Note: the PDK is modified. The flow below ran on ASAP7 with modified .lib files, in which the cells' delays, pin capacitances and power were randomly rescaled. The results are therefore not those of the original ASAP7. The other PDK files (.lef, .gds, wire RC) are unchanged.

==> config.mk <==
export PLATFORM = asap7
export DESIGN_NAME = csla_seq_add_ctrl
export DESIGN_NICKNAME = d
export VERILOG_FILES = /design/src/rtl/csla_seq_add_ctrl.sv
export SDC_FILE = /design/constraint.sdc
export NUM_CORES = 1
export LEC_CHECK = 0
export ABC_CLOCK_PERIOD_IN_PS = 1385
export BUFFER_PORTS_ARGS = -buffer_cell BUFx2_ASAP7_75t_R
export CAP_MARGIN = 40
export CORE_MARGIN = 2.5
export CORE_UTILIZATION = 56
export CORNER = WC
export DETAILED_ROUTE_END_ITERATION = 12
export GPL_TIMING_DRIVEN = 0
export PLACE_DENSITY = 0.85
export SETUP_SLACK_MARGIN = 30.0
export SYNTH_ARGS = -nofsm -noshare
export SYNTH_HDL_FRONTEND = slang
export SYNTH_SLANG_ARGS = --single-unit
export TNS_END_PERCENT = 1
export WC_NLDM_LIB_FILES = /design/modified/asap7sc7p5t_AO_RVT_SS_nldm_211120.lib /design/modified/asap7sc7p5t_INVBUF_RVT_SS_nldm_220122.lib /design/modified/asap7sc7p5t_OA_RVT_SS_nldm_211120.lib /design/modified/asap7sc7p5t_SIMPLE_RVT_SS_nldm_211120.lib /design/modified/asap7sc7p5t_SEQ_RVT_SS_nldm_220123.lib
==> constraint.sdc <==
# times in ps, capacitances in fF
create_clock -name clk -period 1385 [get_ports clk]
set_input_delay 0 -clock clk [delete_from_list [all_inputs] [get_ports clk]]
set_output_delay 0 -clock clk [all_outputs]
set_load 1 [all_outputs]
==> src/rtl/csla_seq_add_ctrl.sv <==
`default_nettype none
// +----------------------------------------------------------------------------+
// | Module      : csla_16bit / csla_seq_add_ctrl                               |
// | Description : 16-bit carry-select adder plus a controller that sequences   |
// |               it across WIDTH-bit operands, one chunk per cycle, LSB first. |
// | Revision    : 1.0 - initial release                                         |
// +----------------------------------------------------------------------------+

// 16-bit carry-select adder: four 4-bit groups, each precomputing both carry
// hypotheses and picking one once the incoming group carry is known.
module csla_16bit (
    input  logic [15:0] a_i,
    input  logic [15:0] b_i,
    input  logic        cin_i,
    output logic [15:0] sum_o,
    output logic        cout_o
);

    logic [4:0] w_carry;

    assign w_carry[0] = cin_i;

    genvar g;
    generate
        for (g = 0; g < 4; g = g + 1) begin : g_group
            logic [4:0] w_r0;
            logic [4:0] w_r1;
            assign w_r0 = {1'b0, a_i[4*g +: 4]} + {1'b0, b_i[4*g +: 4]};
            assign w_r1 = {1'b0, a_i[4*g +: 4]} + {1'b0, b_i[4*g +: 4]} + 5'd1;
            assign sum_o[4*g +: 4] = w_carry[g] ? w_r1[3:0] : w_r0[3:0];
            assign w_carry[g+1]    = w_carry[g] ? w_r1[4]   : w_r0[4];
        end
    endgenerate

    assign cout_o = w_carry[4];

endmodule

// Multi-cycle wide adder/subtractor controller built around one csla_16bit.
module csla_seq_add_ctrl #(
    parameter int WIDTH = 64
) (
    input  logic             clk,
    input  logic             rst,
    input  logic             in_valid,
    output logic             in_ready,
    input  logic [WIDTH-1:0] a,
    input  logic [WIDTH-1:0] b,
    input  logic             cin,
    input  logic             sub,
    output logic             out_valid,
    input  logic             out_ready,
    output logic [WIDTH-1:0] sum,
    output logic             cout,
    output logic             ovf,
    output logic             busy
);

    localparam int NCHUNK = WIDTH / 16;
    localparam int c_IDXW = (NCHUNK > 1) ? $clog2(NCHUNK) : 1;

    localparam logic [1:0] c_ST_IDLE = 2'd0;
    localparam logic [1:0] c_ST_RUN  = 2'd1;
    localparam logic [1:0] c_ST_DONE = 2'd2;

    logic [1:0]              state_q, state_d;
    logic [c_IDXW-1:0]       idx_q, idx_d;
    logic [NCHUNK-1:0][15:0] a_q, a_d;
    logic [NCHUNK-1:0][15:0] b_q, b_d;
    logic [NCHUNK-1:0][15:0] sum_q, sum_d;
    logic                    carry_q, carry_d;
    logic                    cout_q, cout_d;
    logic                    ovf_q, ovf_d;

    logic                    w_accept;
    logic                    w_last;
    logic [15:0]             w_add_sum;
    logic                    w_add_cout;

    assign w_accept = in_valid & in_ready;
    assign w_last   = (idx_q == c_IDXW'(NCHUNK - 1));

    csla_16bit u_adder (
        .a_i    (a_q[idx_q]),
        .b_i    (b_q[idx_q]),
        .cin_i  (carry_q),
        .sum_o  (w_add_sum),
        .cout_o (w_add_cout)
    );

    // State register.
    always_ff @(posedge clk) begin
        if (rst) begin
            state_q <= c_ST_IDLE;
        end else begin
            state_q <= state_d;
        end
    end

    // Next-state: a DONE handoff with a waiting request goes straight back to RUN.
    always_comb begin
        state_d = state_q;
        case (state_q)
            c_ST_IDLE: if (w_accept) state_d = c_ST_RUN;
            c_ST_RUN:  if (w_last)   state_d = c_ST_DONE;
            c_ST_DONE: begin
                if (w_accept)       state_d = c_ST_RUN;
                else if (out_ready) state_d = c_ST_IDLE;
            end
            default:   state_d = c_ST_IDLE;
        endcase
    end

    // Handshake and status outputs decoded from the current state.
    always_comb begin
        in_ready  = (state_q == c_ST_IDLE) | ((state_q == c_ST_DONE) & out_ready);
        out_valid = (state_q == c_ST_DONE);
        busy      = (state_q == c_ST_RUN);
    end

    // Datapath next values: capture on accept, fill one result chunk per RUN cycle.
    always_comb begin
        idx_d   = idx_q;
        a_d     = a_q;
        b_d     = b_q;
        sum_d   = sum_q;
        carry_d = carry_q;
        cout_d  = cout_q;
        ovf_d   = ovf_q;
        if (w_accept) begin
            a_d     = a;
            b_d     = sub ? ~b : b;
            carry_d = sub ? 1'b1 : cin;
            idx_d   = '0;
            sum_d   = '0;
            cout_d  = 1'b0;
            ovf_d   = 1'b0;
        end else if (state_q == c_ST_RUN) begin
            sum_d[idx_q] = w_add_sum;
            carry_d      = w_add_cout;
            // Only the value computed on the top chunk survives to DONE.
            ovf_d = (a_q[NCHUNK-1][15] == b_q[NCHUNK-1][15]) &
                    (w_add_sum[15] != a_q[NCHUNK-1][15]);
            if (w_last) begin
                cout_d = w_add_cout;
            end else begin
                idx_d = idx_q + c_IDXW'(1);
            end
        end
    end

    // Datapath registers; reset discards any operation in flight.
    always_ff @(posedge clk) begin
        if (rst) begin
            idx_q   <= '0;
            a_q     <= '0;
            b_q     <= '0;
            sum_q   <= '0;
            carry_q <= 1'b0;
            cout_q  <= 1'b0;
            ovf_q   <= 1'b0;
        end else begin
            idx_q   <= idx_d;
            a_q     <= a_d;
            b_q     <= b_d;
            sum_q   <= sum_d;
            carry_q <= carry_d;
            cout_q  <= cout_d;
            ovf_q   <= ovf_d;
        end
    end

    assign sum  = sum_q;
    assign cout = cout_q;
    assign ovf  = ovf_q;

endmodule
`default_nettype wire

==> asap7_excerpts/config.mk <==
# Excerpt of asap7/config.mk
# The design's config.mk overrides what is set with ?=.
export DONT_USE_CELLS          = *x1p*_ASAP7* *xp*_ASAP7*
export DONT_USE_CELLS          += SDF* ICG*
export MIN_ROUTING_LAYER       ?= M2
export MIN_CLK_ROUTING_LAYER   ?= M4
export MAX_ROUTING_LAYER       ?= M7
==> asap7_excerpts/tech.lef <==
# Excerpt of asap7/lef/asap7_tech_1x_201209.lef
LAYER M2
  TYPE ROUTING ;
  DIRECTION HORIZONTAL ;
  WIDTH 0.018 ;
  PITCH 0.045 0.036 ;
END M2
LAYER M3
  TYPE ROUTING ;
  DIRECTION VERTICAL ;
  PITCH 0.036 ;
  WIDTH 0.018 ;
END M3
LAYER M4
  TYPE ROUTING ;
  DIRECTION HORIZONTAL ;
  PITCH 0.048 ;
  WIDTH 0.024 ;
END M4
LAYER M5
  TYPE ROUTING ;
  DIRECTION VERTICAL ;
  PITCH 0.048 ;
  WIDTH 0.024 ;
END M5
LAYER M6
  TYPE ROUTING ;
  DIRECTION HORIZONTAL ;
  PITCH 0.064 ;
  WIDTH 0.032 ;
END M6
LAYER M7
  TYPE ROUTING ;
  DIRECTION VERTICAL ;
  PITCH 0.064 ;
  WIDTH 0.032 ;
  TYPE ROUTING ;
  DIRECTION VERTICAL ;
END M7
# Excerpt of asap7/lef/asap7sc7p5t_28_R_1x_220121a.lef
SITE asap7sc7p5t
  CLASS CORE ;
  SIZE 0.054 BY 0.270 ;
END asap7sc7p5t
==> asap7_excerpts/setRC.tcl <==
# Excerpt of asap7/setRC.tcl
# Resistance in kohm and capacitance in fF, per um of wire. Final timing uses extracted values instead.
set_layer_rc -layer M2 -resistance 4.62311E-02 -capacitance 1.84542E-01
set_layer_rc -layer M3 -resistance 3.63251E-02 -capacitance 1.53955E-01
set_layer_rc -layer M4 -resistance 2.03083E-02 -capacitance 1.89434E-01
set_layer_rc -layer M5 -resistance 1.93005E-02 -capacitance 1.71593E-01
set_layer_rc -layer M6 -resistance 1.18619E-02 -capacitance 1.76146E-01
set_layer_rc -layer M7 -resistance 1.25311E-02 -capacitance 1.47030E-01
set_wire_rc -signal -resistance 3.23151E-02 -capacitance 1.73323E-01
set_wire_rc -clock -resistance 5.13971E-02 -capacitance 1.44549E-01
==> asap7_excerpts/modified/cells.lib <==
/* modified .lib (not the original values) */
/* An excerpt, not the whole library; the values are the modified ones that the flow read. It holds,
   for a selection of cell families, the type with the most instances after synthesis (run 1). It
   also covers part of the worst setup path after layout (run 1). Some of that path's arcs have
   their delay table, with only the index points near the path's slews and loads. Of an arc's
   conditions, only those that set its delay on the path are kept. Further tables are examples, with
   their first few index points only. Units and nominal conditions, the same in each file, are given
   once. Everything else is left out. */
/* /design/modified/asap7sc7p5t_AO_RVT_SS_nldm_211120.lib (modified) */
library (asap7sc7p5t_AO_RVT_SS_nldm_211120) {
  delay_model : table_lookup;
  capacitive_load_unit (1,ff);
  leakage_power_unit : "1pW";
  time_unit : "1ps";
  voltage_unit : "1V";
  nom_voltage : 0.63;
  lu_table_template (delay_template_7x7_x1) {
    variable_1 : input_net_transition;
    variable_2 : total_output_net_capacitance;
  }
  cell (AO21x1_ASAP7_75t_R) {
    area : 0.08748;
    leakage_power () {
      value : 1260.5;
    }
    pin (Y) {
      direction : output;
      function : "(A1 * A2) + (B)";
      max_capacitance : 46.08;
      timing () {
        related_pin : "B";
        timing_sense : positive_unate;
        timing_type : combinational;
        when : "(!A1 * A2)";
        cell_fall (delay_template_7x7_x1) {
          index_1 ("20, 40, 80");
          index_2 ("0.72, 1.44, 2.88");
          values ( \
            "41.1828, 46.6499, 56.0118", \
            "46.7367, 52.2066, 61.5984", \
            "54.7522, 60.6186, 70.41" \
          );
        }
      }
    }
    pin (A1) {
      direction : input;
      capacitance : 0.504216;
    }
    pin (A2) {
      direction : input;
      capacitance : 0.517687;
    }
    pin (B) {
      direction : input;
      capacitance : 0.518558;
    }
  }
}
/* /design/modified/asap7sc7p5t_INVBUF_RVT_SS_nldm_220122.lib (modified) */
library (asap7sc7p5t_INVBUF_RVT_SS_nldm_211120) {
  lu_table_template (delay_template_7x7_x1) {
    variable_1 : input_net_transition;
    variable_2 : total_output_net_capacitance;
  }
  power_lut_template (power_template_7x7_x1) {
    variable_1 : input_transition_time;
    variable_2 : total_output_net_capacitance;
  }
  cell (BUFx2_ASAP7_75t_R) {
    area : 0.0729;
    leakage_power () {
      value : 1357.85;
    }
    pin (Y) {
      direction : output;
      function : "A";
      max_capacitance : 92.16;
      internal_power () {
        related_pin : "A";
        rise_power (power_template_7x7_x1) {
          index_1 ("5, 10, 20");
          index_2 ("1.44, 2.88, 5.76");
          values ( \
            "0.127349, 0.133149, 0.137688", \
            "0.125588, 0.131194, 0.135782", \
            "0.121715, 0.126465, 0.131309" \
          );
        }
      }
    }
    pin (A) {
      direction : input;
      capacitance : 0.42546;
    }
  }
  cell (BUFx3_ASAP7_75t_R) {
    area : 0.08748;
    pin (Y) {
      direction : output;
      function : "A";
      max_capacitance : 92.16;
      timing () {
        related_pin : "A";
        timing_sense : positive_unate;
        timing_type : combinational;
        cell_fall (delay_template_7x7_x1) {
          index_1 ("40, 80");
          index_2 ("2.88, 5.76");
          values ( \
            "39.5952, 45.1571", \
            "50.2942, 56.0996" \
          );
        }
      }
    }
    pin (A) {
      direction : input;
      capacitance : 0.493674;
    }
  }
  cell (INVx1_ASAP7_75t_R) {
    area : 0.04374;
    leakage_power () {
      value : 417.223;
    }
    pin (Y) {
      direction : output;
      function : "!A";
      max_capacitance : 46.08;
      timing () {
        related_pin : "A";
        timing_sense : negative_unate;
        timing_type : combinational;
        cell_fall (delay_template_7x7_x1) {
          index_1 ("80, 160, 320");
          index_2 ("0.72, 1.44");
          values ( \
            "30.523, 40.6412", \
            "41.3043, 55.2759", \
            "55.2855, 74.9699" \
          );
        }
      }
    }
    pin (A) {
      direction : input;
      capacitance : 0.4688;
    }
  }
}
/* /design/modified/asap7sc7p5t_OA_RVT_SS_nldm_211120.lib (modified) */
library (asap7sc7p5t_OA_RVT_SS_nldm_211120) {
  lu_table_template (delay_template_7x7_x1) {
    variable_1 : input_net_transition;
    variable_2 : total_output_net_capacitance;
  }
  power_lut_template (power_template_7x7_x1) {
    variable_1 : input_transition_time;
    variable_2 : total_output_net_capacitance;
  }
  cell (OA211x2_ASAP7_75t_R) {
    area : 0.11664;
    leakage_power () {
      value : 942.782;
    }
    pin (Y) {
      direction : output;
      function : "(A1 * B * C) + (A2 * B * C)";
      max_capacitance : 92.16;
      timing () {
        related_pin : "B";
        timing_sense : positive_unate;
        timing_type : combinational;
        when : "(A1 * A2 * C)";
        cell_fall (delay_template_7x7_x1) {
          index_1 ("10, 20, 40");
          index_2 ("1.44, 2.88, 5.76");
          values ( \
            "66.3301, 73.9249, 85.8592", \
            "70.2372, 77.8289, 89.7447", \
            "78.807, 86.3936, 98.3669" \
          );
        }
      }
      internal_power () {
        related_pin : "C";
        when : "(!A1 * A2 * B)";
        rise_power (power_template_7x7_x1) {
          index_1 ("5, 10, 20");
          index_2 ("1.44, 2.88");
          values ( \
            "0.109595, 0.112467", \
            "0.10908, 0.11196", \
            "0.108172, 0.111281" \
          );
        }
      }
    }
    pin (A1) {
      direction : input;
      capacitance : 0.321288;
    }
    pin (A2) {
      direction : input;
      capacitance : 0.341796;
    }
    pin (B) {
      direction : input;
      capacitance : 0.259109;
    }
    pin (C) {
      direction : input;
      capacitance : 0.266361;
    }
  }
}
/* /design/modified/asap7sc7p5t_SIMPLE_RVT_SS_nldm_211120.lib (modified) */
library (asap7sc7p5t_SIMPLE_RVT_SS_nldm_211120) {
  lu_table_template (delay_template_7x7_x1) {
    variable_1 : input_net_transition;
    variable_2 : total_output_net_capacitance;
  }
  cell (AND2x2_ASAP7_75t_R) {
    area : 0.08748;
    leakage_power () {
      value : 1626.09;
    }
    pin (Y) {
      direction : output;
      function : "(A * B)";
      max_capacitance : 92.16;
      timing () {
        related_pin : "A";
        timing_sense : positive_unate;
        timing_type : combinational;
        cell_rise (delay_template_7x7_x1) {
          index_1 ("5, 10");
          index_2 ("1.44, 2.88");
          values ( \
            "40.5142, 48.6377", \
            "42.5558, 50.6753" \
          );
        }
      }
    }
    pin (A) {
      direction : input;
      capacitance : 0.322197;
    }
    pin (B) {
      direction : input;
      capacitance : 0.353079;
    }
  }
  cell (FAx1_ASAP7_75t_R) {
    area : 0.20412;
    leakage_power () {
      value : 1753.18;
    }
    pin (CON) {
      direction : output;
      function : "(!A * !B) + (!A * !CI) + (!B * !CI)";
      max_capacitance : 46.08;
    }
    pin (SN) {
      direction : output;
      function : "(A * B * !CI) + (A * !B * CI) + (!A * B * CI) + (!A * !B * !CI)";
      max_capacitance : 46.08;
      timing () {
        related_pin : "CON";
        timing_sense : negative_unate;
        timing_type : combinational_fall;
        when : "(A * B * !CI)";
        cell_fall (delay_template_7x7_x1) {
          index_1 ("40, 80, 160");
          index_2 ("0.72, 1.44, 2.88");
          values ( \
            "36.753, 46.1404, 61.5349", \
            "49.0146, 61.987, 82.3085", \
            "64.861, 83.0678, 111.094" \
          );
        }
      }
    }
    pin (A) {
      direction : input;
      capacitance : 1.21062;
    }
    pin (B) {
      direction : input;
      capacitance : 1.32463;
    }
    pin (CI) {
      direction : input;
      capacitance : 1.00519;
    }
  }
  cell (NAND2x1_ASAP7_75t_R) {
    area : 0.08748;
    leakage_power () {
      value : 785.323;
    }
    pin (Y) {
      direction : output;
      function : "(!A) + (!B)";
      max_capacitance : 46.08;
      timing () {
        related_pin : "A";
        timing_sense : negative_unate;
        timing_type : combinational;
        cell_rise (delay_template_7x7_x1) {
          index_1 ("5, 10");
          index_2 ("0.72, 1.44, 2.88");
          values ( \
            "25.8145, 33.9999, 50.0259", \
            "28.65, 36.9057, 52.9982" \
          );
        }
      }
    }
    pin (A) {
      direction : input;
      capacitance : 0.887903;
    }
    pin (B) {
      direction : input;
      capacitance : 0.887466;
    }
  }
  cell (NOR2x1_ASAP7_75t_R) {
    area : 0.08748;
    leakage_power () {
      value : 622.164;
    }
    pin (Y) {
      direction : output;
      function : "(!A * !B)";
      max_capacitance : 46.08;
      timing () {
        related_pin : "A";
        timing_sense : negative_unate;
        timing_type : combinational;
        cell_rise (delay_template_7x7_x1) {
          index_1 ("5, 10");
          index_2 ("0.72, 1.44");
          values ( \
            "20.0804, 26.7765", \
            "22.4306, 29.1764" \
          );
        }
      }
    }
    pin (A) {
      direction : input;
      capacitance : 0.808576;
    }
    pin (B) {
      direction : input;
      capacitance : 0.821862;
    }
  }
  cell (OR2x2_ASAP7_75t_R) {
    area : 0.08748;
    leakage_power () {
      value : 1068.67;
    }
    pin (Y) {
      direction : output;
      function : "(A) + (B)";
      max_capacitance : 92.16;
      timing () {
        related_pin : "A";
        timing_sense : positive_unate;
        timing_type : combinational;
        cell_fall (delay_template_7x7_x1) {
          index_1 ("20, 40");
          index_2 ("1.44, 2.88");
          values ( \
            "38.6236, 43.7562", \
            "43.3977, 48.4977" \
          );
        }
      }
    }
    pin (A) {
      direction : input;
      capacitance : 0.354776;
    }
    pin (B) {
      direction : input;
      capacitance : 0.365116;
    }
  }
  cell (XNOR2x2_ASAP7_75t_R) {
    area : 0.16038;
    leakage_power () {
      value : 2230.37;
    }
    pin (Y) {
      direction : output;
      function : "(A * B) + (!A * !B)";
      max_capacitance : 92.16;
      timing () {
        related_pin : "A";
        timing_sense : positive_unate;
        timing_type : combinational;
        when : "B";
        cell_rise (delay_template_7x7_x1) {
          index_1 ("5, 10, 20");
          index_2 ("1.44, 2.88");
          values ( \
            "35.4485, 41.9905", \
            "36.9196, 43.464", \
            "39.8191, 46.3515" \
          );
        }
      }
    }
    pin (A) {
      direction : input;
      capacitance : 0.866103;
    }
    pin (B) {
      direction : input;
      capacitance : 0.824439;
    }
  }
}
/* /design/modified/asap7sc7p5t_SEQ_RVT_SS_nldm_220123.lib (modified) */
library (asap7sc7p5t_SEQ_RVT_SS_nldm_220123) {
  lu_table_template (delay_template_7x7) {
    variable_1 : input_net_transition;
    variable_2 : total_output_net_capacitance;
  }
  power_lut_template (passive_power_template_7x1) {
    variable_1 : input_transition_time;
  }
  cell (DFFHQNx1_ASAP7_75t_R) {
    area : 0.2916;
    leakage_power () {
      value : 2109.32;
    }
    pin (QN) {
      direction : output;
      function : "IQN";
      max_capacitance : 46.08;
      timing () {
        related_pin : "CLK";
        timing_sense : non_unate;
        timing_type : rising_edge;
        cell_fall (delay_template_7x7) {
          index_1 ("20, 40, 80");
          index_2 ("0.72, 1.44");
          values ( \
            "136.106, 151.302", \
            "148.608, 163.797", \
            "168.078, 183.251" \
          );
        }
      }
    }
    pin (CLK) {
      direction : input;
      capacitance : 0.401974;
      internal_power () {
        when : "(!D * !QN)";
        fall_power (passive_power_template_7x1) {
          index_1 ("5, 10");
          values ( \
            "0.473867, 0.471659" \
          );
        }
      }
    }
    pin (D) {
      direction : input;
      capacitance : 0.472253;
    }
    ff (IQN,IQNN) {
      clocked_on : "CLK";
      next_state : "!D";
    }
  }
}
# results with the modified .lib
* Use of the excerpt's cells after synthesis (run 1)
** Cells by type
- BUFx2 :: count 290, area 21.141 sq um
- OA211x2 :: count 230, area 26.827 sq um
- DFFHQNx1 :: count 199, area 58.028 sq um
- NAND2x1 :: count 173, area 15.134 sq um
- INVx1 :: count 145, area 6.342 sq um
- AO21x1 :: count 54, area 4.724 sq um
- XNOR2x2 :: count 42, area 6.736 sq um
- OR2x2 :: count 41, area 3.587 sq um
- NOR2x1 :: count 24, area 2.100 sq um
- AND2x2 :: count 21, area 1.837 sq um
- FAx1 :: count 11, area 2.245 sq um
- BUFx3 :: count 3, area 0.262 sq um
- types not in the excerpt (26) :: count 157, area 22.555 sq um
- total :: count 1390, area 171.519 sq um

* Cell delays on the worst setup path of the routed design (run 1)
Extracted parasitics: loads include the wires, and delays are computed at the effective capacitance, not at the whole load.
** Start of the path
- Path kind :: flip-flop to flip-flop
- Launch clock arrival :: 117.8 ps
** Arc by arc
- DFFHQNx1 :: pins CLK to QN, edges rise to fall, input wire delay 0.0 ps, input slew 27.1 ps, fanout 1, load 1.15 fF, cell delay 149.6 ps
- BUFx6f :: pins A to Y, edges fall to fall, input wire delay 0.1 ps, input slew 65.6 ps, fanout 7, load 6.81 fF, cell delay 45.2 ps
- BUFx12f :: pins A to Y, edges fall to fall, input wire delay 2.0 ps, input slew 22.2 ps, fanout 10, load 12.44 fF, cell delay 32.5 ps
- BUFx12f :: pins A to Y, edges fall to fall, input wire delay 2.0 ps, input slew 20.1 ps, fanout 10, load 9.80 fF, cell delay 30.1 ps
- BUFx2 :: pins A to Y, edges fall to fall, input wire delay 2.7 ps, input slew 19.2 ps, fanout 10, load 6.17 fF, cell delay 45.1 ps
- BUFx2 :: pins A to Y, edges fall to fall, input wire delay 0.4 ps, input slew 38.4 ps, fanout 10, load 8.63 fF, cell delay 57.2 ps
- BUFx2 :: pins A to Y, edges fall to fall, input wire delay 1.3 ps, input slew 51.9 ps, fanout 10, load 8.16 fF, cell delay 59.9 ps
- OA211x2 :: pins A2 to Y, edges fall to fall, input wire delay 0.4 ps, input slew 50.0 ps, fanout 1, load 0.77 fF, cell delay 71.3 ps
- AO21x1 :: pins B to Y, edges fall to fall, input wire delay 0.1 ps, input slew 25.3 ps, fanout 1, load 2.31 fF, cell delay 53.6 ps
- FAx1 :: pins B to CON, edges fall to rise, input wire delay 0.4 ps, input slew 37.7 ps, fanout 1, load 1.31 fF, cell delay 74.1 ps
- FAx1 :: pins A to SN, edges rise to rise, input wire delay 0.1 ps, input slew 106.4 ps, fanout 2, load 1.33 fF, cell delay 141.3 ps
- INVx1 :: pins A to Y, edges rise to fall, input wire delay 0.1 ps, input slew 134.9 ps, fanout 1, load 0.57 fF, cell delay 35.2 ps
- OR3x1 :: pins C to Y, edges fall to fall, input wire delay 0.1 ps, input slew 40.2 ps, fanout 1, load 0.59 fF, cell delay 48.0 ps
- AO221x1 :: pins C to Y, edges fall to fall, input wire delay 0.0 ps, input slew 20.7 ps, fanout 2, load 1.22 fF, cell delay 61.3 ps
- AO211x2 :: pins A2 to Y, edges fall to fall, input wire delay 0.1 ps, input slew 28.5 ps, fanout 4, load 3.19 fF, cell delay 56.0 ps
- OA31x2 :: pins A2 to Y, edges fall to fall, input wire delay 0.2 ps, input slew 30.7 ps, fanout 2, load 1.80 fF, cell delay 53.1 ps
- FAx1 :: pins B to CON, edges fall to rise, input wire delay 0.1 ps, input slew 27.4 ps, fanout 1, load 1.08 fF, cell delay 64.6 ps
- FAx1 :: pins CON to SN, edges rise to fall, input wire delay 0.0 ps, input slew 109.7 ps, fanout 1, load 0.53 fF, cell delay 51.0 ps
- BUFx3 :: pins A to Y, edges fall to fall, input wire delay 0.0 ps, input slew 72.8 ps, fanout 4, load 3.14 fF, cell delay 48.7 ps
- OR2x2 :: pins A to Y, edges fall to fall, input wire delay 1.0 ps, input slew 20.6 ps, fanout 1, load 0.41 fF, cell delay 35.1 ps
- OA211x2 :: pins B to Y, edges fall to fall, input wire delay 0.0 ps, input slew 13.0 ps, fanout 1, load 0.48 fF, cell delay 62.5 ps
- BUFx2 :: pins A to Y, edges fall to fall, input wire delay 0.0 ps, input slew 23.8 ps, fanout 1, load 0.52 fF, cell delay 30.7 ps
** End of the path
- Arrival time :: 1435.1 ps
- Data required time :: 1497.4 ps
- Path slack :: 62.2 ps

# results with the modified .lib
==> results of run 1 <==
metal layers:
metal	track usage (%)	wire, um	up-vias
M1	-	-	5219
M2	23.1	1570	7395
M3	22.6	2290	1127
M4	4.28	664	157
M5	3.16	214	0
M6	0	0	0
M7	0	0	-
how the worst min path moves through the flow:
stage | start | to | cells past startpoint
after global placement | rst | state_q[1]$_SDFFE_PP0P_ | 2
final | a[14] | a_q[14]$_SDFFE_PP0P_ | 5
after global routing | a[14] | a_q[14]$_SDFFE_PP0P_ | 5
after floorplan | rst | state_q[1]$_SDFFE_PP0P_ | 1
after CTS | b[15] | b_q[15]$_SDFFE_PP0P_ | 5
after detailed placement | rst | state_q[1]$_SDFFE_PP0P_ | 2
worst register-to-register path, delay by kind of cell (launching register included):
family	cells	stage delay, ps
fa+ha+maj	3	332
compound gates	6	359
flops	1	150
buf+inv	9	393
simple gates	2	84
what timing repair did:
action,4_1_cts,5_1_grt
setup buffers,2,3
setup endpoints to repair,8,27
gates resized for setup,0,0
pin swaps,2,1
hold buffers,189,10
endpoints found under the hold margin,110,10
logic make-up (layout without fill, tap and decap cells):
logic type	after synthesis	in the layout	share of synthesized area (%)
simple gates	300	300	15.8
compound gates	344	344	23.4
flops	199	199	33.8
xor+xnor	83	83	7.77
fa+ha+maj	15	15	1.62
buf+inv	449	886	17.5
flip-flops by register name, summed over array words and instances (netlist names):
name and flops:
ovf 1, b_q 64, idx_q 2, cout 1
carry_q 1, sum 64, a_q 64, state_q 2
cell usage in the layout (no fill, tap or decap), types with 7 or more instances in the layout:
cell type,instances
OR3x1,11
DFFHQNx1,199
BUFx10,16
XOR2x2,40
FAx1,11
AND3x1,10
OA211x2,230
NAND2x1,173
OR4x1,7
OR2x2,41
AO21x1,54
INVx1,145
NOR2x1,24
AND2x2,21
AO211x2,9
XNOR2x2,42
BUFx3,8
OA21x2,26
BUFx2,690
through the flow:
| stage | instances | util, % |
|---|---|---|
| after floorplan | 1390 | - |
| after global placement | 1719 | 63.0 |
| after detailed placement | 1719 | 63.0 |
| after CTS | 1942 | 70.1 |
| after global routing | 1955 | 70.4 |
| final | 1955 | 70.4 |
power by group through the flow:
stage                     logic (mW)  registers [mW]  clock network [mW]
after global routing           0.102           0.158               0.106
after detailed placement      0.0871           0.163                   0
after floorplan               0.0693           0.161                   0
after CTS                     0.0953           0.158               0.102
final                         0.0977           0.158               0.102
after global placement        0.0856           0.163                   0
layout make-up:
class	count	area [um^2]
Fill cell	1386	89.1
Multi-Input combinational cell	742	83.4
Sequential cell	199	58.0
Timing Repair Buffer	405	29.6
Buffer	303	23.6
Inverter	146	6.49
Clock inverter	15	4.04
Tap cell	128	3.73
Clock buffer	17	3.37
==> impl_metrics.tcl, run 1 <==
set metrics [dict create \
    status "completed" \
    max_freq_mhz 756 \
    clk_path_buf_depth 2 \
    drcViolationCount 0 \
    arrival_ps 1435 \
    core-area_um2 301 \
    port_buffers 201 \
    track_usage_pct 11.0 \
    rr_endpoint "sum[8]$_SDFFE_PP0P_" \
    crit_chain "BUFx6f -> BUFx12f -> BUFx12f -> BUFx2 -> BUFx2 -> BUFx2 -> OA211x2 -> AO21x1 -> FAx1 -> FAx1 -> INVx1 -> OR3x1 -> AO221x1 -> AO211x2 -> OA31x2 -> FAx1 -> BUFx3 -> OR2x2 -> OA211x2 -> BUFx2" \
    synthCells 1390 \
    sw_frac_of_total_pct 29.2 \
    p_switching_mw 0.104 \
    required_ps 1497 \
    startpoint "idx_q[0]$_SDFFE_PP0P_" \
    holdWs_ps 2.85 \
    relSlewSlack_pct 15.1 \
    grt_max_degree 22 \
    p_clk_share_pct 28.6 \
    synth_commonest_cells "BUFx2, OA211x2, DFFHQNx1, NAND2x1, INVx1" \
    clock-sinks 199 \
    cp_max_fo 10 \
    vias 13900 \
    netlist.area_leader.share_pct 33.8 \
    cts_root_buffer "BUFx4" \
    synth_cell_types 38 \
    reg2reg_depth 20 \
    placementRows 64 \
    cts_tree "built" \
    dpl_cell_area_um2 190 \
    p_leak_nw 1820 \
    cpLargestDelayFamily "buffers and inverters" \
    peakVddDrop_uv 730 \
    synth_area_um2 172 \
    grt_pass1_wl_mm 7.01 \
    endpoint "sum[8]$_SDFFE_PP0P_" \
    wl_per_cell_um 2.42 \
    start_kind "register" \
    power_frac_comb_pct 27.3 \
    synth.area.top_cells "DFFHQNx1, OA211x2, BUFx2" \
    critPathKind "reg -> reg" \
    grt_setup_unrepaired "false" \
    finalCritPeriodShare_pct 95.5 \
    htreeDepth 4 \
    tightest_slew_ps 272 \
    setup_ws_ps 62.2 \
    syn-num-nets 1535 \
    async_flop_share_pct 0 \
    yosysWarnings 1 \
    grt_pass1_vias 12700 \
    drive_gt1_share_pct 64.0 \
    setup_violations 0 \
    hpwlAfterDp_mm 3.54 \
    hold_path_class "in -> reg" \
    synth-main-ff-cell "DFFHQNx1" \
    preCtsSetupSlack_ps -58.0 \
    cap_viol_max_count 0 \
    hold_violations 0 \
    stdcell_area_um2 212 \
    overflow 0 \
    wirelength_mm 4.74 \
    antenna_left 0 \
    vias_per_cell 7.11 \
    worstReg2RegStart "idx_q[0]$_SDFFE_PP0P_" \
    start_util_pct 56.9 \
    path_depth 20 \
    area_growth_pct 23.8 \
    insertedDiodeCount 0 \
    place_congestion 0.588 \
    postSynthRegisterBits 199 \
    pwr-share-seq_pct 44.1 \
    clk_latency_ps 121 \
    numCtsBuffers 17 \
    dieArea_um2 506 \
    yosysMostFrequentCell "BUFx2" \
    tns_ps 0 \
    drt_iter0_markers 320 \
    cp_num_buf_inv 9 \
    fin_skew_ps 11.3 \
    first_pass_iters 4 \
    slowest_stage "DFFHQNx1" \
    avgSynthCellArea_um2 0.123 \
    internal_power_mw 0.252 \
    boundaryPins 203 \
    worst_setup_hold_path_clk_slew_ps 28 \
    critPathCaptureType "register" \
    slew_viol_final 0 \
    synth_top_cell_by_area "DFFHQNx1" \
    power_density_nw_per_um2 1690 \
    die_w_um 22.5 \
    die_h_um 22.5 \
    period_minus_slack_ps 1323 \
    nets 1959 \
    cpMostUsedCell "BUFx2" \
    rrSetupSlack_ps 62 \
    ys_seq_area_share_pct 33.8 \
    max_stage_delay_ps 150 \
    finalPower_mw 0.358 \
]
Power figures use the tool's default switching activity.
==> run 2: changes to the inputs <==
--- a/config.mk
+++ b/config.mk
@@ -13,2 +13,3 @@
 export CORNER = WC
+export CTS_CLUSTER_DIAMETER = 20
 export DETAILED_ROUTE_END_ITERATION = 12
==> constraint.sdc (replaced) <==
# times in ps, capacitances in fF
create_clock -name clk -period 1385 [get_ports clk]
set_input_delay 138.5 -clock clk [delete_from_list [all_inputs] [get_ports clk]]
set_output_delay 138.5 -clock clk [all_outputs]
set_load 1 [all_outputs]
# results with the modified .lib
==> run 2 against run 1 <==
Effect of this change: sequential power about the same; cell count decreased by 10%; via count decreased by 8.7%; clock power about the same; non-clock buffer count decreased by 200; critical path depth decreased by 1; die area unchanged; design area decreased by 6.9%; combinational power decreased by 8.5%; core utilization decreased by 4.8 points; hold slack improved by 13 ps; global-route usage decreased by 0.70 points; critical path type unchanged; highest routed layer unchanged.
==> impl_metrics.tcl, run 2 (synthesis gave the netlist of run 1 again) <==
set metrics [dict create \
    drt_iter0_markers 295 \
    cp_num_buf_inv 8 \
    grt_setup_unrepaired "false" \
    power_density_nw_per_um2 1770 \
    htreeDepth 4 \
    slowest_stage "DFFHQNx1" \
    relSlewSlack_pct 14.2 \
    final_util_pct 65.6 \
    area_growth_pct 15.2 \
    antenna_left 0 \
    layout_commonest_cell "BUFx2" \
    drcViolationCount 0 \
    start_kind "register" \
    worstReg2RegStart "idx_q[1]$_SDFFE_PP0P_" \
    mostFrequentLayoutCells "BUFx2, OA211x2, DFFHQNx1, NAND2x1, INVx1" \
    grt_pass1_wl_mm 6.50 \
    cap_viol_max_count 0 \
    numCtsBuffers 17 \
    place_congestion 0.588 \
    final_cells 1755 \
    tightest_slew_ps 274 \
    drive_gt1_share_pct 59.6 \
    start_util_pct 56.9 \
    clock-sinks 199 \
    critPathCaptureType "register" \
    core-area_um2 301 \
    grt_max_degree 22 \
    cpLargestDelayFamily "buffers and inverters" \
    p_leak_nw 1660 \
    stdcell_area_um2 198 \
    wl_per_cell_um 2.53 \
    fin_skew_ps 11.7 \
    die_w_um 22.5 \
    setup_ws_ps 37.7 \
    track_usage_pct 10.3 \
    max_stage_delay_ps 173 \
    hpwlAfterDp_mm 3.54 \
    finalCritPeriodShare_pct 97.3 \
    vias_per_cell 7.23 \
    endpoint "sum[8]$_SDFFE_PP0P_" \
    path_depth 19 \
    holdWs_ps 15.9 \
    max_freq_mhz 742 \
    placementRows 64 \
    dieArea_um2 506 \
    crit_chain "INVx1 -> BUFx2 -> BUFx2 -> BUFx2 -> BUFx2 -> OA211x2 -> AO21x1 -> FAx1 -> FAx1 -> INVx1 -> OR3x1 -> AO221x1 -> AO211x2 -> OA31x2 -> FAx1 -> BUFx3 -> OR2x2 -> OA211x2 -> BUFx2" \
    cpMostUsedCell "BUFx2" \
    rr_endpoint "sum[8]$_SDFFE_PP0P_" \
    cts_root_buffer "BUFx4" \
    critPathKind "reg -> reg" \
    arrival_ps 1459 \
    first_pass_iters 4 \
    hold_buffers 0 \
    clk_latency_ps 121 \
    port_buffers 201 \
    rrSetupSlack_ps 38 \
    preCtsSetupSlack_ps -58.0 \
    reg2reg_depth 19 \
    grt_pass1_vias 11500 \
    finalPower_mw 0.349 \
    wirelength_mm 4.43 \
    hold_path_class "in -> reg" \
    boundaryPins 203 \
    cts_tree "built" \
    cp_max_fo 10 \
    cts_resized 0 \
    period_minus_slack_ps 1347 \
    vias 12700 \
    worst_setup_hold_path_clk_slew_ps 28 \
    nets 1759 \
    setup_violations 0 \
    required_ps 1497 \
    peakVddDrop_uv 726 \
    startpoint "idx_q[1]$_SDFFE_PP0P_" \
    overflow 0 \
    clk_path_buf_depth 2 \
    status "completed" \
    place_inst 1719 \
    dpl_cell_area_um2 190 \
    insertedDiodeCount 0 \
    die_h_um 22.5 \
    tns_ps 0 \
    hp-start "rst" \
    hold_violations 0 \
    slew_viol_final 0 \
]
-- run 2: changes by cell type in the layout (fill, tap and decap cells not counted), sizes merged --
| cell | previous run | this run |
|---|---|---|
| BUF | 725 | 525 |
-- run 2: repair_timing --
| item | 4_1_cts | 5_1_grt |
|---|---|---|
| pin swaps | 2 | 1 |
| endpoints found under the setup margin | 8 | 27 |
| setup buffers | 2 | 2 |
| cloned | 0 | 0 |
-- run 2: worst min-delay path by stage --
stage / end / slack, ps / cells past startpoint
after floorplan: state_q[1]$_SDFFE_PP0P_ / 119 / 1
after global placement: state_q[1]$_SDFFE_PP0P_ / 147 / 2
after detailed placement: state_q[1]$_SDFFE_PP0P_ / 149 / 2
after CTS: state_q[1]$_SDFFE_PP0P_ / 15 / 2
after global routing: state_q[1]$_SDFFE_PP0P_ / 12 / 2
final: state_q[1]$_SDFFE_PP0P_ / 16 / 2
-- run 2: area by class of cell --
cell class | count | area (um^2)
fill | 1516 | 104
inverter | 146 | 6.49
clock buffer | 17 | 3.37
tap | 128 | 3.73
timing repair buffer | 205 | 15.0
sequential | 199 | 58.0
multi-input combinational | 742 | 83.4
buffer | 303 | 23.6
clock inverter | 15 | 4.04
-- run 2: report_power, final --
group / internal (mW) / switching (mW) / total [mW]
Sequential: 0.152 / 0.00538 / 0.158
Clock: 0.0468 / 0.0551 / 0.102
Combinational: 0.0470 / 0.0412 / 0.0894
-- run 2: metal layers --
layer  track usage [%]  part of all wire (%)  wire length [um]
M7                   0                     0                 0
M6                   0                     0                 0
M5                3.51                   5.4               240
M4                4.85                    15               670
M3                20.0                    46              2030
M2                21.8                    34              1490
==> run 3: changes to the inputs <==
==> constraint.sdc (replaced) <==
# times in ps, capacitances in fF
create_clock -name clk -period 1385 [get_ports clk]
set_input_delay 69.25 -clock clk [delete_from_list [all_inputs] [get_ports clk]]
set_output_delay 69.25 -clock clk [all_outputs]
set_load 1 [all_outputs]
# results with the modified .lib
==> run 3 against run 2 <==
Effect of this change: core utilization increased by 0.13 points; global-route usage about the same; critical path depth increased by 1; register-to-register slack improved by 28 ps; clock-buffer cell count unchanged.
==> impl_metrics.tcl, run 3 (synthesis gave the netlist of run 1 again) <==
set metrics [dict create \
    clk_path_buf_depth 2 \
    first_pass_iters 4 \
    drive_gt1_share_pct 59.7 \
    wirelength_mm 4.44 \
    crit_chain "BUFx6f -> BUFx12f -> BUFx12f -> BUFx2 -> BUFx2 -> BUFx2 -> OA211x2 -> AO21x1 -> FAx1 -> FAx1 -> INVx1 -> OR3x1 -> AO221x1 -> AO211x2 -> OA31x2 -> FAx1 -> BUFx3 -> OR2x2 -> OA211x2 -> BUFx2" \
    preCtsSetupSlack_ps -58.0 \
    tightest_slew_ps 279 \
    hold_violations 0 \
    drt-m2-wl_mm 1.49 \
    slowest_stage "DFFHQNx1" \
    finalPower_mw 0.349 \
    overflow 0 \
    max_stage_delay_ps 150 \
    wl_m4_um 680 \
    final_util_pct 65.7 \
    clk_latency_ps 121 \
    slew_viol_final 0 \
    nets 1764 \
    p_leak_nw 1670 \
    hpwlAfterDp_mm 3.54 \
    m3WireLength_mm 2.03 \
    setup_ws_ps 66.0 \
    placementRows 64 \
    place_congestion 0.588 \
    max_freq_mhz 758 \
    boundaryPins 203 \
    grt_setup_unrepaired "false" \
    period_minus_slack_ps 1319 \
    fin_skew_ps 11.4 \
    insertedDiodeCount 0 \
    arrival_ps 1431 \
    rrSetupSlack_ps 66 \
    die_w_um 22.5 \
    area_growth_pct 15.5 \
    worstReg2RegStart "idx_q[0]$_SDFFE_PP0P_" \
    vias 12700 \
    grt_max_degree 22 \
    cts_tree "built" \
    wl_per_cell_um 2.52 \
    start_kind "register" \
    critPathCaptureType "register" \
    status "completed" \
    mostFrequentLayoutCells "BUFx2, OA211x2, DFFHQNx1, NAND2x1, INVx1" \
    cap_viol_max_count 0 \
    numCtsBuffers 17 \
    antenna_left 0 \
    required_ps 1497 \
    cp_max_fo 10 \
    drt_iter0_markers 287 \
    worstHoldPathCells 3 \
    hold_end "a_q[40]$_SDFFE_PP0P_" \
    grt_pass1_wl_mm 6.51 \
    start_util_pct 56.9 \
    vias_per_cell 7.24 \
    reg2reg_depth 20 \
    fill_cells 1514 \
    setup_violations 0 \
    relSlewSlack_pct 12.9 \
    worst_setup_hold_path_clk_slew_ps 31 \
    finalCritPeriodShare_pct 95.2 \
    dieArea_um2 506 \
    peakVddDrop_uv 728 \
    layout_commonest_cell "BUFx2" \
    power_density_nw_per_um2 1760 \
    die_h_um 22.5 \
    cpMostUsedCell "BUFx2" \
    cts_root_buffer "BUFx4" \
    top_layer "M5" \
    hp-start "a[40]" \
    rr_endpoint "sum[8]$_SDFFE_PP0P_" \
    hold_path_class "in -> reg" \
    core-area_um2 301 \
    critPathKind "reg -> reg" \
    htreeDepth 4 \
    clock-sinks 199 \
    track_usage_pct 10.3 \
    cts_resized 0 \
    grt_pass1_vias 11500 \
    port_buffers 201 \
    drcViolationCount 0 \
]
run 3: changes by cell type in the layout (fill, tap and decap cells not counted):
cell,change
BUFx3,+1
BUFx2,+4
run 3: area by class of cell:
| cell class | instances | area [um^2] | area share [%] |
|---|---|---|---|
| multi-input combinational | 742 | 83.4 | 42.1 |
| timing repair buffer | 210 | 15.4 | 7.77 |
| tap | 128 | 3.73 | 1.88 |
| clock inverter | 15 | 4.04 | 2.04 |
| clock buffer | 17 | 3.37 | 1.70 |
| buffer | 303 | 23.6 | 11.9 |
| sequential | 199 | 58.0 | 29.3 |
| inverter | 146 | 6.49 | 3.28 |
run 3: metrics by stage:
| step | TNS (ps) | area (um^2) | cells | hold WS (ps) |
|---|---|---|---|---|
| 5_1_grt | 0 | 198 | 1760 | 6.96 |
| 4_1_cts | 0 | 198 | 1757 | 14.3 |
| 3_5_place_dp | -211 | 190 | 1719 | 79.4 |
| 3_3_place_gp | -182 | 190 | 1719 | 77.8 |
| 6_report | 0 | 198 | 1760 | 12.3 |
| 2_1_floorplan | 0 | 172 | 1390 | 49.7 |
run 3: worst max-delay path by stage:
stage	cells past startpoint	endpoint	startpoint	slack [ps]
CTS	19	sum[8]$_SDFFE_PP0P_	idx_q[1]$_SDFFE_PP0P_	21
finish	20	sum[8]$_SDFFE_PP0P_	idx_q[0]$_SDFFE_PP0P_	66
floorplan	18	sum[56]$_SDFFE_PP0P_	idx_q[1]$_SDFFE_PP0P_	179
global placement	18	sum[56]$_SDFFE_PP0P_	idx_q[1]$_SDFFE_PP0P_	-50
global route	20	sum[8]$_SDFFE_PP0P_	idx_q[0]$_SDFFE_PP0P_	40
detailed placement	18	sum[40]$_SDFFE_PP0P_	idx_q[1]$_SDFFE_PP0P_	-58
run 3: repair_timing:
item                                   in CTS  in global routing
setup endpoints to repair                   8                 27
hold buffers                                4                  0
endpoints found under the hold margin       1                  0
pin swaps                                   2                  1
setup buffers                               2                  3
run 3: power breakdown:
part,internal [mW],switching [mW]
logic,0.0471,0.0412
clock network,0.0468,0.0551
registers,0.152,0.00536
run 3: worst max-delay path, delay by kind of cell (launching register included):
family	cells	cell delay [ps]
AOI/OAI and AO/OA	6	359
adders and majority gates	3	324
buffers and inverters	9	385
DFF	1	150
and+or+nand+nor	2	84
run 3: metal layers:
metal,GRT usage [%],vias up
M3,20.0,1023
M5,3.55,0
M4,4.77,153
M1,-,4829
M6,0,0
M7,0,-
M2,21.9,6735
